<file path="config.mk">
export PLATFORM = asap7
export DESIGN_NAME = axis_detector_trigger_flat
export DESIGN_NICKNAME = d
export VERILOG_FILES = /design/src/rtl/axis_detector_trigger_pkg.sv /design/src/rtl/axis_detector_trigger_if.sv /design/src/rtl/axis_detector_trigger_det_group_reduce.sv /design/src/rtl/axis_detector_trigger.sv /design/src/flat_wrapper.sv
export SDC_FILE = /design/constraint.sdc
export NUM_CORES = 1
export LEC_CHECK = 0
export BUFFER_PORTS_ARGS = -buffer_cell BUFx2_ASAP7_75t_R
export CORE_UTILIZATION = 32
export CORNER = BC
export DETAILED_ROUTE_END_ITERATION = 8
export GPL_ROUTABILITY_DRIVEN = 0
export PLACE_DENSITY_LB_ADDON = 0.25
export SLEW_MARGIN = 20
export SYNTH_ARGS = -nofsm -noshare
export SYNTH_HDL_FRONTEND = slang
export SYNTH_SLANG_ARGS = --single-unit
</file>
<file path="constraint.sdc">
# times in ps, capacitances in fF
create_clock -name aclk -period 320 [get_ports aclk]
set_clock_uncertainty 10 [all_clocks]
set_input_delay 32 -clock aclk [delete_from_list [all_inputs] [get_ports aclk]]
set_output_delay 32 -clock aclk [all_outputs]
set_load 0.5 [all_outputs]
</file>
<file path="src/rtl/axis_detector_trigger_pkg.sv">
// Purpose: shared FSM state encoding and derived-width helper for the coincidence trigger.
// Latency: n/a (types and constant functions only).
// Backpressure: n/a.
package axis_detector_trigger_pkg;

    // Event lifecycle: detect, widen the hit window, reduce to groups,
    // count groups, decide, hand off downstream, then enforce dead time.
    typedef enum logic [2:0] {
        ST_IDLE    = 3'd0,
        ST_ACCUM   = 3'd1,
        ST_GROUP   = 3'd2,
        ST_SUM     = 3'd3,
        ST_DECIDE  = 3'd4,
        ST_SEND    = 3'd5,
        ST_HOLDOFF = 3'd6
    } state_t;

    // Bits needed to hold a group count from 0 to group_count inclusive.
    function automatic int sum_width(input int group_count);
        return $clog2(group_count + 1);
    endfunction

endpackage

</file>
<file path="src/rtl/axis_detector_trigger_if.sv">
// Purpose: AXI4-Stream style event channel (valid/ready plus data).
// Latency: n/a (wires only).
// Backpressure: producer holds tvalid/tdata until tready is seen high.
//
// Signals: tvalid (master->slave), tready (slave->master), tdata (master->slave).
interface axis_detector_trigger_if #(
    parameter int TDATA_WIDTH = 128
) ();

    logic                   tvalid;
    logic                   tready;
    logic [TDATA_WIDTH-1:0] tdata;

    modport master (
        output tvalid,
        output tdata,
        input  tready
    );

    modport slave (
        input  tvalid,
        input  tdata,
        output tready
    );

endinterface

</file>
<file path="src/rtl/axis_detector_trigger_det_group_reduce.sv">
// Purpose: combinational per-group OR of the hit mask and popcount of the group vector.
// Latency: 0 cycles (pure combinational; the caller registers both results).
// Backpressure: none.
//
// Ports: mask       - accumulated hit mask, DET_WIDTH bits
//        gor_in     - registered group activity to be counted
//        gor        - per-group OR of mask, one bit per group
//        sum        - number of set bits in gor_in
// DET_WIDTH must be an integer multiple of GROUP_COUNT; groups are equal
// contiguous slices with group 0 in the least significant bits.
module det_group_reduce
    import axis_detector_trigger_pkg::*;
#(
    parameter int  DET_WIDTH   = 64,
    parameter int  GROUP_COUNT = 4,
    localparam int SUM_WIDTH   = sum_width(GROUP_COUNT)
) (
    input  logic [DET_WIDTH-1:0]   mask,
    input  logic [GROUP_COUNT-1:0] gor_in,
    output logic [GROUP_COUNT-1:0] gor,
    output logic [SUM_WIDTH-1:0]   sum
);

    localparam int GROUP_BITS = DET_WIDTH / GROUP_COUNT;

    always_comb begin
        gor = '0;
        for (int g = 0; g < GROUP_COUNT; g++) begin
            gor[g] = |mask[g*GROUP_BITS +: GROUP_BITS];
        end
    end

    // SUM_WIDTH holds GROUP_COUNT exactly, so the running total cannot wrap.
    always_comb begin
        sum = '0;
        for (int g = 0; g < GROUP_COUNT; g++) begin
            sum = sum + SUM_WIDTH'(gor_in[g]);
        end
    end

endmodule

</file>
<file path="src/rtl/axis_detector_trigger.sv">
// Purpose: coincidence trigger - ORs hits over a window, counts active groups, emits {timestamp, mask}.
// Latency: first tvalid W+4 cycles after the detection cycle (the IDLE cycle whose d0 has a hit).
// Backpressure: the beat is held stable in SEND until tready; hits arriving meanwhile are only counted.
//
// Ports: aclk, aresetn       - single rising-edge clock, synchronous active-low reset
//        det_data            - raw hit bus, registered every cycle into d0
//        cfg_enable          - allows leaving IDLE; an event already started always completes
//        cfg_window          - extra accumulation cycles W (mask spans W+1 samples)
//        cfg_thresh          - minimum number of active groups to accept an event
//        cfg_holdoff         - dead time H; HOLDOFF lasts H+1 cycles
//        m_axis              - event stream master, tdata = {timestamp, hit mask}
//        sts_accepted        - events that met the threshold
//        sts_rejected        - events that fell short of the threshold
//        sts_busy_hits       - cycles with a hit seen while the trigger could not start an event
module axis_detector_trigger
    import axis_detector_trigger_pkg::*;
#(
    parameter int  DET_WIDTH   = 64,
    parameter int  GROUP_COUNT = 4,
    parameter int  TIME_WIDTH  = 64,
    parameter int  CNTR_WIDTH  = 8,
    localparam int SUM_WIDTH   = sum_width(GROUP_COUNT)
) (
    input  logic                    aclk,
    input  logic                    aresetn,
    input  logic [DET_WIDTH-1:0]    det_data,
    input  logic                    cfg_enable,
    input  logic [CNTR_WIDTH-1:0]   cfg_window,
    input  logic [SUM_WIDTH-1:0]    cfg_thresh,
    input  logic [CNTR_WIDTH-1:0]   cfg_holdoff,
    axis_detector_trigger_if.master m_axis,
    output logic [31:0]             sts_accepted,
    output logic [31:0]             sts_rejected,
    output logic [31:0]             sts_busy_hits
);

    typedef struct packed {
        logic [TIME_WIDTH-1:0] ts;
        logic [DET_WIDTH-1:0]  mask;
    } event_t;

    state_t                 state_q;
    state_t                 state_d;
    logic [DET_WIDTH-1:0]   d0_q;
    logic [TIME_WIDTH-1:0]  t_q;
    event_t                 ev_q;
    logic [CNTR_WIDTH-1:0]  cntr_q;
    logic [GROUP_COUNT-1:0] gor_q;
    logic [SUM_WIDTH-1:0]   sum_q;
    logic                   tvalid_q;
    logic [31:0]            acc_q;
    logic [31:0]            rej_q;
    logic [31:0]            busy_q;

    logic [GROUP_COUNT-1:0] gor_c;
    logic [SUM_WIDTH-1:0]   sum_c;

    logic hit;
    logic start;
    logic accum;
    logic accept;
    logic reject;
    logic handshake;
    logic cntr_clr;
    logic cntr_inc;
    logic busy_cycle;

    assign hit = |d0_q;

    det_group_reduce #(
        .DET_WIDTH   (DET_WIDTH),
        .GROUP_COUNT (GROUP_COUNT)
    ) u_reduce (
        .mask   (ev_q.mask),
        .gor_in (gor_q),
        .gor    (gor_c),
        .sum    (sum_c)
    );

    // Next-state and per-cycle control strobes.
    always_comb begin
        state_d   = state_q;
        start     = 1'b0;
        accum     = 1'b0;
        accept    = 1'b0;
        reject    = 1'b0;
        handshake = 1'b0;
        cntr_clr  = 1'b0;
        cntr_inc  = 1'b0;

        case (state_q)
            ST_IDLE: begin
                if (cfg_enable && hit) begin
                    start   = 1'b1;
                    state_d = (cfg_window == '0) ? ST_GROUP : ST_ACCUM;
                end
            end
            ST_ACCUM: begin
                // Counter starts at 1 on detection, so W ACCUM cycles
                // plus the detection sample give W+1 samples in the mask.
                accum = 1'b1;
                if (cntr_q == cfg_window) begin
                    state_d = ST_GROUP;
                end else begin
                    cntr_inc = 1'b1;
                end
            end
            ST_GROUP: begin
                state_d = ST_SUM;
            end
            ST_SUM: begin
                state_d = ST_DECIDE;
            end
            ST_DECIDE: begin
                if (sum_q >= cfg_thresh) begin
                    accept  = 1'b1;
                    state_d = ST_SEND;
                end else begin
                    reject   = 1'b1;
                    cntr_clr = 1'b1;
                    state_d  = ST_HOLDOFF;
                end
            end
            ST_SEND: begin
                if (m_axis.tready) begin
                    handshake = 1'b1;
                    cntr_clr  = 1'b1;
                    state_d   = ST_HOLDOFF;
                end
            end
            ST_HOLDOFF: begin
                if (cntr_q == cfg_holdoff) begin
                    state_d = ST_IDLE;
                end else begin
                    cntr_inc = 1'b1;
                end
            end
            default: begin
                state_d = ST_IDLE;
            end
        endcase
    end

    // Hits the trigger cannot act on: anywhere past the accumulation window
    // until IDLE is re-entered, including the last HOLDOFF cycle.
    assign busy_cycle = hit && (state_q != ST_IDLE) && (state_q != ST_ACCUM);

    always_ff @(posedge aclk) begin
        if (!aresetn) begin
            state_q  <= ST_IDLE;
            d0_q     <= '0;
            t_q      <= '0;
            ev_q     <= '0;
            cntr_q   <= '0;
            gor_q    <= '0;
            sum_q    <= '0;
            tvalid_q <= 1'b0;
            acc_q    <= '0;
            rej_q    <= '0;
            busy_q   <= '0;
        end else begin
            state_q <= state_d;
            d0_q    <= det_data;
            t_q     <= t_q + 1'b1;

            if (start) begin
                ev_q.ts   <= t_q;
                ev_q.mask <= d0_q;
            end else if (accum) begin
                ev_q.mask <= ev_q.mask | d0_q;
            end

            if (start) begin
                cntr_q <= CNTR_WIDTH'(1);
            end else if (cntr_clr) begin
                cntr_q <= '0;
            end else if (cntr_inc) begin
                cntr_q <= cntr_q + 1'b1;
            end

            if (state_q == ST_GROUP) begin
                gor_q <= gor_c;
            end
            if (state_q == ST_SUM) begin
                sum_q <= sum_c;
            end

            if (accept) begin
                tvalid_q <= 1'b1;
            end else if (handshake) begin
                tvalid_q <= 1'b0;
            end

            if (accept) begin
                acc_q <= acc_q + 32'd1;
            end
            if (reject) begin
                rej_q <= rej_q + 32'd1;
            end
            if (busy_cycle) begin
                busy_q <= busy_q + 32'd1;
            end
        end
    end

    // ts and mask are frozen from DECIDE until the handshake, so the beat
    // is taken straight from the event record without a separate copy.
    assign m_axis.tvalid = tvalid_q;
    assign m_axis.tdata  = ev_q;

    assign sts_accepted  = acc_q;
    assign sts_rejected  = rej_q;
    assign sts_busy_hits = busy_q;

endmodule

</file>
<file path="src/flat_wrapper.sv">
// flat-port wrapper written by rule: the top's interface ports become plain ports
module axis_detector_trigger_flat import axis_detector_trigger_pkg::*;
#(
    parameter int  DET_WIDTH   = 64,
    parameter int  GROUP_COUNT = 4,
    parameter int  TIME_WIDTH  = 64,
    parameter int  CNTR_WIDTH  = 8,
    localparam int SUM_WIDTH   = sum_width(GROUP_COUNT)
)
  (aclk, aresetn, det_data, cfg_enable, cfg_window, cfg_thresh, cfg_holdoff, sts_accepted, sts_rejected, sts_busy_hits, m_axis_tvalid, m_axis_tdata, m_axis_tready);
  axis_detector_trigger_if #(.TDATA_WIDTH((64) + (64))) m_axis_i ();
  input  logic aclk;
  input  logic aresetn;
  input  logic [DET_WIDTH-1:0] det_data;
  input  logic cfg_enable;
  input  logic [CNTR_WIDTH-1:0] cfg_window;
  input  logic [SUM_WIDTH-1:0] cfg_thresh;
  input  logic [CNTR_WIDTH-1:0] cfg_holdoff;
  output logic [31:0] sts_accepted;
  output logic [31:0] sts_rejected;
  output logic [31:0] sts_busy_hits;
  output wire logic [$bits(m_axis_i.tvalid)-1:0] m_axis_tvalid;
  output wire logic [$bits(m_axis_i.tdata)-1:0] m_axis_tdata;
  input wire logic [$bits(m_axis_i.tready)-1:0] m_axis_tready;
  assign m_axis_tvalid = m_axis_i.tvalid;
  assign m_axis_tdata = m_axis_i.tdata;
  assign m_axis_i.tready = m_axis_tready;
  axis_detector_trigger #(.DET_WIDTH(DET_WIDTH), .GROUP_COUNT(GROUP_COUNT), .TIME_WIDTH(TIME_WIDTH), .CNTR_WIDTH(CNTR_WIDTH)) u_core (.aclk(aclk), .aresetn(aresetn), .det_data(det_data), .cfg_enable(cfg_enable), .cfg_window(cfg_window), .cfg_thresh(cfg_thresh), .cfg_holdoff(cfg_holdoff), .m_axis(m_axis_i), .sts_accepted(sts_accepted), .sts_rejected(sts_rejected), .sts_busy_hits(sts_busy_hits));
endmodule
</file>
==> results of run 1 <==
## sequential cells by signal, summed over array words and instances, names as in the netlist
signal and cells:
u_core.sum_q 3, u_core.d0_q 64, u_core.sts_accepted 32, u_core.sts_rejected 32
u_core.m_axis.tdata 128, u_core.state_q 3, u_core.sts_busy_hits 32, u_core.gor_q 4
u_core.cntr_q 8, u_core.t_q 64, u_core.m_axis.tvalid 1
## final cells by class
type | count | area [µm²] | share of cell area [%]
clock buffer | 27 | 7.79 | 2.77
multi-input combinational | 913 | 96.3 | 34.2
sequential | 371 | 108 | 38.4
tap | 243 | 7.09 | 2.52
clock inverter | 11 | 2.11 | 0.751
timing repair buffer | 623 | 46.7 | 16.6
inverter | 306 | 13.4 | 4.75
## per-layer routing
layer	vias up	GRT usage, %	wire length [µm]
M1	6658	-	-
M2	8815	17.1	2090
M3	729	15.8	2500
M4	181	3.05	495
M5	4	1.47	192
M6	0	0	0
M7	-	0	0
## synthesized netlist by cell type (31+ instances only)
cell type  number  area (µm²)
XNOR2x2        38        6.09
OAI21x1        62        7.23
AND3x1         98        8.57
OR3x1          84        7.35
OR2x2          35        3.06
OAI22x1        64        9.33
AND2x2        110        9.62
OR4x1          57        5.82
DFFHQNx1      371         108
INVx1         306        13.4
AND4x1         31        3.16
OA211x2        89        10.4
NAND2x1       120        10.5
BUFx2          82        5.98
## stage by stage
step	instance area, µm²	power [µW]	cells
floorplan	224	3210	1674
global route	281	5110	2494
finish	281	4950	2494
detailed placement	253	3550	2196
CTS	281	4990	2493
global placement	253	3550	2196
## logic make-up after synthesis
group                    synth area share (%)
AO/OA/AOI/OAI                            14.2
XOR/XNOR                                 4.22
adder cells (fa/ha/maj)                0.0911
buffers and inverters                    8.75
flip-flops                               48.3
AND/OR/NAND/NOR                          24.4
## worst max-delay path, stage by stage, from the launching register on
cell,delay (ps)
DFFHQNx1,44
AND4x1,24
AND5x1,34
AND4x1,34
AO22x1,40
OR2x2,50
NOR3x1,28
OA21x2,23
## worst max-delay path by stage
| stage | start | to | slack (ps) | cells past startpoint |
|---|---|---|---|---|
| 4_1_cts | u_core.t_q[3] | u_core.t_q[48] | 15 | 7 |
| 2_1_floorplan | u_core.t_q[0] | u_core.t_q[49] | 11 | 8 |
| 3_5_place_dp | u_core.t_q[3] | u_core.t_q[49] | 18 | 7 |
| 5_1_grt | u_core.d0_q[44] | u_core.sts_busy_hits[29] | 7 | 7 |
| 6_report | u_core.d0_q[56] | u_core.sts_busy_hits[29] | 14 | 7 |
| 3_3_place_gp | u_core.t_q[4] | u_core.t_q[49] | 20 | 7 |
## report_power, final
group          leakage [µW]  switching, µW  internal (µW)
clock network       0.00887            680            725
logic                 0.107            603            661
registers            0.0606            183           2100
==> results.md, run 1 <==
- Status: complete, no violations
- Most frequent cells in the layout: BUFx2 (572), DFFHQNx1 (371), INVx1 (306)
- CTS buffer count: 21
- Area growth syn-to-layout: 25.7%
- Fillers: 3276
- Final net count: 2324
- # H-tree levels: 1
- Post-layout util: 40.7%
- Row count: 97
- Final worst slack: 14.2 ps
- Seq cells post-synth: 371
- R2R depth: 7
- Static Leak: 0.176 µW
- Worst-path clk slew: 17 ps
- Most common cell after layout, fill and taps aside: BUFx2
- HP Class: in -> reg
- Seq/Total Area, Yosys: 48.3%
- Hold Fails Final Rpt: 0
- First-pass GRT wire length: 8120 µm
- Core Area: 692 µm²
- Min-Delay Startpoint: cfg_enable
- I/O Buffers: 311
- ANT nets after route: 0
- Largest net degree at the start of global routing: 78
- Initial core utilization: 32.4%
- Setup TNS: 0 ps
- Clock Path Buffers: 3
- Place WS: 17.7 ps
- Synthesized Nets: 1762
- CTS tree: built
- Post-Syn Instances: 1674
- Die height: 28.5 µm
- Drt total wl: 5280 µm
- Syn Std Cell Area: 224 µm²
- Arrival @ worst endpoint: 362 ps
- Peak supply drop: 8380 µV
- Clk sink count: 371
- Hold endpoint: u_core.state_q[0]
- Tot GR Track Use: 7.68%
- Fmax: 3270 MHz
- CTS root buf: BUFx8
- Routed via count: 16387
- Min Hold Slack: 3.84 ps
- GRT overflow: 0
- Critical Path End Type: register
- CP Max Fanout: 22
- First-pass iteration count of the detailed router: 4
- Reg2reg start: u_core.d0_q[56]
- Max_cap viols: 0
- Wire length per cell: 2.12 µm
- Initial DRC count: 405
- Die width: 28.5 µm
- Pwr/cell area: 17600 nW/µm²
- R2r endpoint: u_core.sts_busy_hits[29]
- Post-DP HPWL: 3890 µm
- Hold-fix buffers, CTS: 259
- Setup violators final: 0
- Final worst-path cycle share: 95.6%
- Ys async rst share: 0%
- Synth cell types: 32
- Post-CTS Setup Bufs: 0
- Required @ worst endpoint: 376 ps
- Syn Area/Cell: 0.134 µm²
- Hold depth: 6
- Unrepaired setup endpoints after global routing: no
- Top_reg_cell synth: DFFHQNx1
- Worst-Margin Slew: 138 ps
- Yosys warns: 1
- Post_cts resized: 0
- Reg2Reg Setup Slack: 14 ps
- Clock Latency Late Sink: 74 ps
- Crit Path Class: reg -> reg
- Ant diodes: 0
- Vias in the first global route: 15726
- Share of layout cells above drive strength 1: 43.2%
- Number of vias per cell: 6.57
- Final-report max-slew violation count: 0
- Max_slew headroom: 56.8%
- Final min period: 306 ps
- Die ar.: 810 µm²
- Critical Path Start Type: register
- # IOs: 312
- Drt drc: 0
(Power assumes the default switching activity.)
==> run 2, diff against run 1 <==
--- a/config.mk
+++ b/config.mk
@@ -6,6 +6,7 @@
 export NUM_CORES = 1
 export LEC_CHECK = 0
 export BUFFER_PORTS_ARGS = -buffer_cell BUFx2_ASAP7_75t_R
+export CORE_ASPECT_RATIO = 1.4
 export CORE_UTILIZATION = 32
 export CORNER = BC
 export DETAILED_ROUTE_END_ITERATION = 8
==> results.md, run 2 (same netlist as run 1, synthesis figures left out) <==
- CP peak stage delay: 46 ps (was 50 ps)
- Core Area: 692 µm² (about the same)
- Worst-path clk slew: 18 ps (was 17 ps)
- Setup TNS: 0 ps (unchanged)
- I/O Buffers: 311 (unchanged)
- Tot GR Track Use: 7.84% (was 7.68%)
- Share of layout cells above drive strength 1: 43.0% (was 43.2%)
- Routed via count: 16277 (was 16387)
- Status: complete, no violations (unchanged)
- M2 wire length: 1960 µm (was 2090 µm)
- Post-DP HPWL: 3980 µm (was 3890 µm)
- Hold Fails Final Rpt: 0 (unchanged)
- Largest net degree at the start of global routing: 55 (was 78)
- CP Max Fanout: 4 (was 22)
- Row count: 115 (was 97)
- Critical Path Start Type: register (unchanged)
- Peak supply drop: 5230 µV (was 8380 µV)
- Final net count: 2320 (was 2324)
- Vias in the first global route: 16068 (was 15726)
- Pwr/cell area: 17500 nW/µm² (was 17600 nW/µm²)
- Fillers: 3222 (was 3276)
- Final-report max-slew violation count: 0 (unchanged)
- Drt drc: 0 (unchanged)
- Initial core utilization: 32.3% (was 32.4%)
- Final min period: 306 ps (about the same)
- Die width: 24.4 µm (was 28.5 µm)
- Fmax: 3260 MHz (was 3270 MHz)
- CP max-delay cell: DFFHQNx1 (was OR2x2)
- Die height: 33.3 µm (was 28.5 µm)
- ANT nets after route: 0 (unchanged)
- Final worst slack: 13.7 ps (was 14.2 ps)
- Max_slew headroom: 68.5% (was 56.8%)
- Arrival @ worst endpoint: 354 ps (was 362 ps)
- Reg2reg start: u_core.t_q[1] (was u_core.d0_q[56])
- Power, Total: 4900 µW (was 4950 µW)
- Number of vias per cell: 6.58 (was 6.57)
- Required @ worst endpoint: 368 ps (was 376 ps)
- Unrepaired setup endpoints after global routing: no (unchanged)
- CP most frequent cell: OR5x1 (was AND4x1)
- HP Class: in -> reg (unchanged)
- Kind of cell adding the most delay to the critical path: simple AND/OR/NAND/NOR gates (unchanged)
- Most frequent cells in the layout: BUFx2 (572), DFFHQNx1 (371), INVx1 (306) (unchanged)
- First-pass GRT wire length: 8290 µm (was 8120 µm)
- Initial DRC count: 270 (was 405)
- Min-Delay Startpoint: cfg_thresh[2] (was cfg_enable)
- CP cell instances: OR4x1, OR4x2, OR5x1, OR4x1, OR5x1, OR5x1, AOI21x1 (was AND4x1, AND5x1, AND4x1, AO22x1, OR2x2, NOR3x1, OA21x2)
- Most common cell after layout, fill and taps aside: BUFx2 (unchanged)
- Ant diodes: 0 (unchanged)
- Die ar.: 811 µm² (was 810 µm²)
- Area growth syn-to-layout: 24.8% (was 25.7%)
- Static Leak: 0.175 µW (was 0.176 µW)
- Wire length per cell: 2.16 µm (was 2.12 µm)
- Setup violators final: 0 (unchanged)
- # IOs: 312 (unchanged)
- Post-layout util: 40.4% (was 40.7%)
- Max_cap viols: 0 (unchanged)
- Max reg flops: 128 (unchanged)
- Place WS: 15.0 ps (was 17.7 ps)
- Worst-Margin Slew: 101 ps (was 138 ps)
- GRT overflow: 0 (unchanged)
- Setup crit start: u_core.t_q[1] (was u_core.d0_q[56])
- CTS root buf: BUFx8 (unchanged)
- CP Buf/Inv Count: 0 (unchanged)
- Post-CTS Setup Bufs: 0 (unchanged)
- First-pass iteration count of the detailed router: 4 (unchanged)
- CTS buffer count: 20 (was 21)
- Clock Latency Late Sink: 71 ps (was 74 ps)
- Final worst-path cycle share: 95.7% (was 95.6%)
- Wire length on M4: 463 µm (was 495 µm)
- Critical Path End Type: register (unchanged)
- Clock Path Buffers: 3 (unchanged)
- Crit Path Class: reg -> reg (unchanged)
- CTS tree: built (unchanged)
- Drt total wl: 5350 µm (was 5280 µm)
- Clk sink count: 371 (unchanged)
- # H-tree levels: 1 (unchanged)
- WL M3: 2780 µm (was 2500 µm)
==> run 2: changes by cell type in the layout (fill, tap and decap cells not counted), sizes merged <==
cell / previous run / this run
CKINVDC: 4 / 1
INV: 313 / 309
==> run 2: what timing repair did <==
item,in CTS,in global routing
endpoints found under the hold margin,79,0
hold buffers,260,0
gates resized for setup,0,0
endpoints found under the setup margin,0,0
==> run 2: layout make-up <==
| type | instances | area (µm²) | share of cell area [%] |
|---|---|---|---|
| clock inverters | 4 | 0.685 | 0.245 |
| inverters | 306 | 13.4 | 4.79 |
| well taps | 230 | 6.71 | 2.40 |
| flip-flops and latches | 371 | 108 | 38.7 |
| multi-input cells | 913 | 96.3 | 34.4 |
| clock buffers | 30 | 8.05 | 2.88 |
| repair buffers | 620 | 46.3 | 16.6 |
==> run 2: power by group <==
| group | switching [µW] | total [µW] | internal (µW) |
|---|---|---|---|
| clock network | 634 | 1350 | 719 |
| registers | 180 | 2280 | 2100 |
| logic | 608 | 1270 | 659 |
| total | 1420 | 4900 | 3480 |
==> run 2: routing by layer <==
| metal | share of wire, % | GRT usage [%] | vias up |
|---|---|---|---|
| M4 | 8.7 | 2.82 | 157 |
| M2 | 37 | 16.0 | 8743 |
| M5 | 2.7 | 1.50 | 0 |
| M6 | 0 | 0 | 0 |
| M7 | 0 | 0 | - |
| M3 | 52 | 17.6 | 730 |
| M1 | - | - | 6647 |
==> run 2: per-stage QoR <==
step	cell area [µm²]	hold slack (ps)	std cells
after floorplan	224	23.6	1674
after global placement	252	24.3	2180
after detailed placement	252	24.7	2180
after CTS	280	2.07	2474
after global routing	280	1.18	2474
final	280	5.77	2474
==> run 2: worst register-to-register path, delay by kind of cell (launching register included) <==
family	cells	stage delay (ps)
AOI/OAI and AO/OA	1	10
DFF	1	46
and+or+nand+nor	6	228
==> run 2: path summary, 6_finish.rpt <==
path / end / slack, ps / cells after the start
worst max-delay path: u_core.t_q[49] / 14 / 7
worst min-delay path: u_core.state_q[0] / 6 / 5
worst max register to register: u_core.t_q[49] / 14 / 7
worst min register to register: u_core.m_axis.tdata[63] / 20 / 1
==> run 3, diff against run 2 <==
--- a/config.mk
+++ b/config.mk
@@ -6,11 +6,11 @@
 export NUM_CORES = 1
 export LEC_CHECK = 0
 export BUFFER_PORTS_ARGS = -buffer_cell BUFx2_ASAP7_75t_R
-export CORE_ASPECT_RATIO = 1.4
 export CORE_UTILIZATION = 32
 export CORNER = BC
 export DETAILED_ROUTE_END_ITERATION = 8
 export GPL_ROUTABILITY_DRIVEN = 0
+export GPL_TIMING_DRIVEN = 0
 export PLACE_DENSITY_LB_ADDON = 0.25
 export SLEW_MARGIN = 20
 export SYNTH_ARGS = -nofsm -noshare
==> constraint.sdc (replaced) <==
# times in ps, capacitances in fF
create_clock -name aclk -period 370 [get_ports aclk]
set_clock_uncertainty 10 [all_clocks]
set_input_delay 37 -clock aclk [delete_from_list [all_inputs] [get_ports aclk]]
set_output_delay 37 -clock aclk [all_outputs]
set_load 0.5 [all_outputs]
==> results.md, run 3 (same netlist as run 1, synthesis figures left out) <==
- Tot GR Track Use: 8.16% (was 7.84%)
- Flop pwr share: 45.8% (was 46.5%)
- Wire length per cell: 2.22 µm (was 2.16 µm)
- Crit Path Class: reg -> reg (unchanged)
- Most frequent cells in the layout: BUFx2 (649), DFFHQNx1 (371), INVx1 (306) (was BUFx2 (572), DFFHQNx1 (371), INVx1 (306))
- Static Leak: 0.175 µW (about the same)
- Clk pwr share: 28.4% (was 27.6%)
- Fillers: 3293 (was 3222)
- Pwr/cell area: 15300 nW/µm² (was 17500 nW/µm²)
- ANT nets after route: 0 (unchanged)
- Register Area: 108 µm² (unchanged)
- Worst-Margin Slew: 58.3 ps (was 101 ps)
- GRT overflow: 0 (unchanged)
- Most common cell after layout, fill and taps aside: BUFx2 (unchanged)
- First-pass iteration count of the detailed router: 4 (unchanged)
- Post-DP HPWL: 4200 µm (was 3980 µm)
- Net Sw Frac: 29.0% (about the same)
- Clock Path Buffers: 3 (unchanged)
- Peak supply drop: 5340 µV (was 5230 µV)
- Max_cap viols: 0 (unchanged)
- Clk sink count: 371 (unchanged)
- Largest net degree at the start of global routing: 25 (was 55)
- Setup violators final: 0 (unchanged)
- Reg2Reg Setup Slack: 44 ps (was 14 ps)
- Arrival @ worst endpoint: 384 ps (was 354 ps)
- Number of vias per cell: 6.56 (was 6.58)
- Setup crit start: u_core.t_q[0] (was u_core.t_q[1])
- Final worst-path cycle share: 88.1% (was 95.7%)
- CP Max Fanout: 8 (was 4)
- Status: complete, no violations (unchanged)
- Setup TNS: 0 ps (unchanged)
- Post_cts resized: 0 (unchanged)
- CTS root buf: BUFx8 (unchanged)
- Cell Int Power: 3050 µW (was 3480 µW)
- Routed via count: 16513 (was 16277)
- Final min period: 326 ps (was 306 ps)
- Row count: 97 (was 115)
- I/O Buffers: 311 (unchanged)
- Core Area: 692 µm² (about the same)
- Die height: 28.5 µm (was 33.3 µm)
- Vias in the first global route: 16076 (was 16068)
- Combinational Power Share: 25.9% (about the same)
- Required @ worst endpoint: 428 ps (was 368 ps)
- First-pass GRT wire length: 8500 µm (was 8290 µm)
- CTS tree: built (unchanged)
- R2R depth: 8 (was 7)
- Fmax: 3070 MHz (was 3260 MHz)
- Max_slew headroom: 81.8% (was 68.5%)
- Clock Latency Late Sink: 74 ps (was 71 ps)
- Die width: 28.5 µm (was 24.4 µm)
- Critical Path End Type: register (unchanged)
- Hold depth: 5 (unchanged)
- Initial core utilization: 32.4% (was 32.3%)
- Worst-path clk slew: 14 ps (was 18 ps)
- Drt total wl: 5590 µm (was 5350 µm)
- Initial DRC count: 299 (was 270)
- End point of the critical path: u_core.t_q[48] (was u_core.t_q[49])
- Die ar.: 810 µm² (was 811 µm²)
- R2r endpoint: u_core.t_q[48] (was u_core.t_q[49])
- Area of the multi-input gates: 96.2 µm² (was 96.3 µm²)
- Switching power: 1250 µW (was 1420 µW)
- # H-tree levels: 1 (unchanged)
- Unrepaired setup endpoints after global routing: no (unchanged)
- Critical Path Start Type: register (unchanged)
- CTS buffer count: 21 (was 20)
- Drt drc: 0 (unchanged)
- Hold Fails Final Rpt: 0 (unchanged)
- Final net count: 2350 (was 2320)
- Post-layout util: 40.7% (was 40.4%)
- HP Class: in -> reg (unchanged)
- Final-report max-slew violation count: 0 (unchanged)
- Ant diodes: 0 (unchanged)
- # IOs: 312 (unchanged)
- Area growth syn-to-layout: 25.7% (was 24.8%)
- Share of layout cells above drive strength 1: 43.7% (was 43.0%)
- Max reg flops: 128 (unchanged)
- Reg2reg start: u_core.t_q[0] (was u_core.t_q[1])
## run 3: metrics by stage
step                power (µW)  instances  instance area, µm²  hold slack, ps  worst slack, ps
finish                    4300       2518                 282            4.88             44.0
global route              4440       2518                 282           0.981             37.8
CTS                       4330       2516                 281          0.0160             46.6
detailed placement        3080       2228                 254            24.4             43.7
global placement          3080       2228                 254            24.3             43.0
floorplan                 2770       1674                 224            23.6             61.3
## run 3: final cells by class
type,count,share of cell area [%]
plain buffers,84,2.21
clock buffers,31,3.04
clock inverters,5,0.269
inverters,306,4.75
multi-input cells,913,34.2
flip-flops and latches,371,38.4
well taps,243,2.52
repair buffers,565,14.6
## run 3: power groups by stage
| stage | registers (µW) | clock network [µW] | logic [µW] |
|---|---|---|---|
| after floorplan | 2000 | 0 | 775 |
| after global placement | 2020 | 0 | 1060 |
| after detailed placement | 2020 | 0 | 1060 |
| after CTS | 1970 | 1240 | 1120 |
| after global routing | 1980 | 1280 | 1180 |
| final | 1970 | 1220 | 1110 |
## run 3: worst min path at each step
stage	start	slack (ps)	endpoint
3_3_place_gp	u_core.d0_q[3]	24	u_core.m_axis.tdata[3]
2_1_floorplan	u_core.d0_q[15]	24	u_core.m_axis.tdata[15]
4_1_cts	det_data[1]	0.02	u_core.d0_q[1]
3_5_place_dp	u_core.d0_q[3]	24	u_core.m_axis.tdata[3]
6_report	det_data[14]	5	u_core.d0_q[14]
5_1_grt	det_data[14]	1	u_core.d0_q[14]
## run 3: timing repair
item,CTS,global route
setup buffers,0,0
hold buffers,252,2
endpoints found under the hold margin,67,2
## run 3: routing by layer
metal  GRT usage (%)  up-vias  wire length (µm)
M1                 -     6708                 -
M2              17.7     8806              2130
M3              17.1      804              2700
M4              3.41      189               571
M5              1.46        4               191
M6                 0        2                 0
M7                 0        -                 0
## run 3: critical path, stage by stage, from the launching register on
cell and delay, ps:
DFFHQNx1 48, OR4x1 31, BUFx6f 16, OR4x2 38
OR5x1 43, OR4x1 37, OR5x1 43, OR5x1 39
AND3x2 16
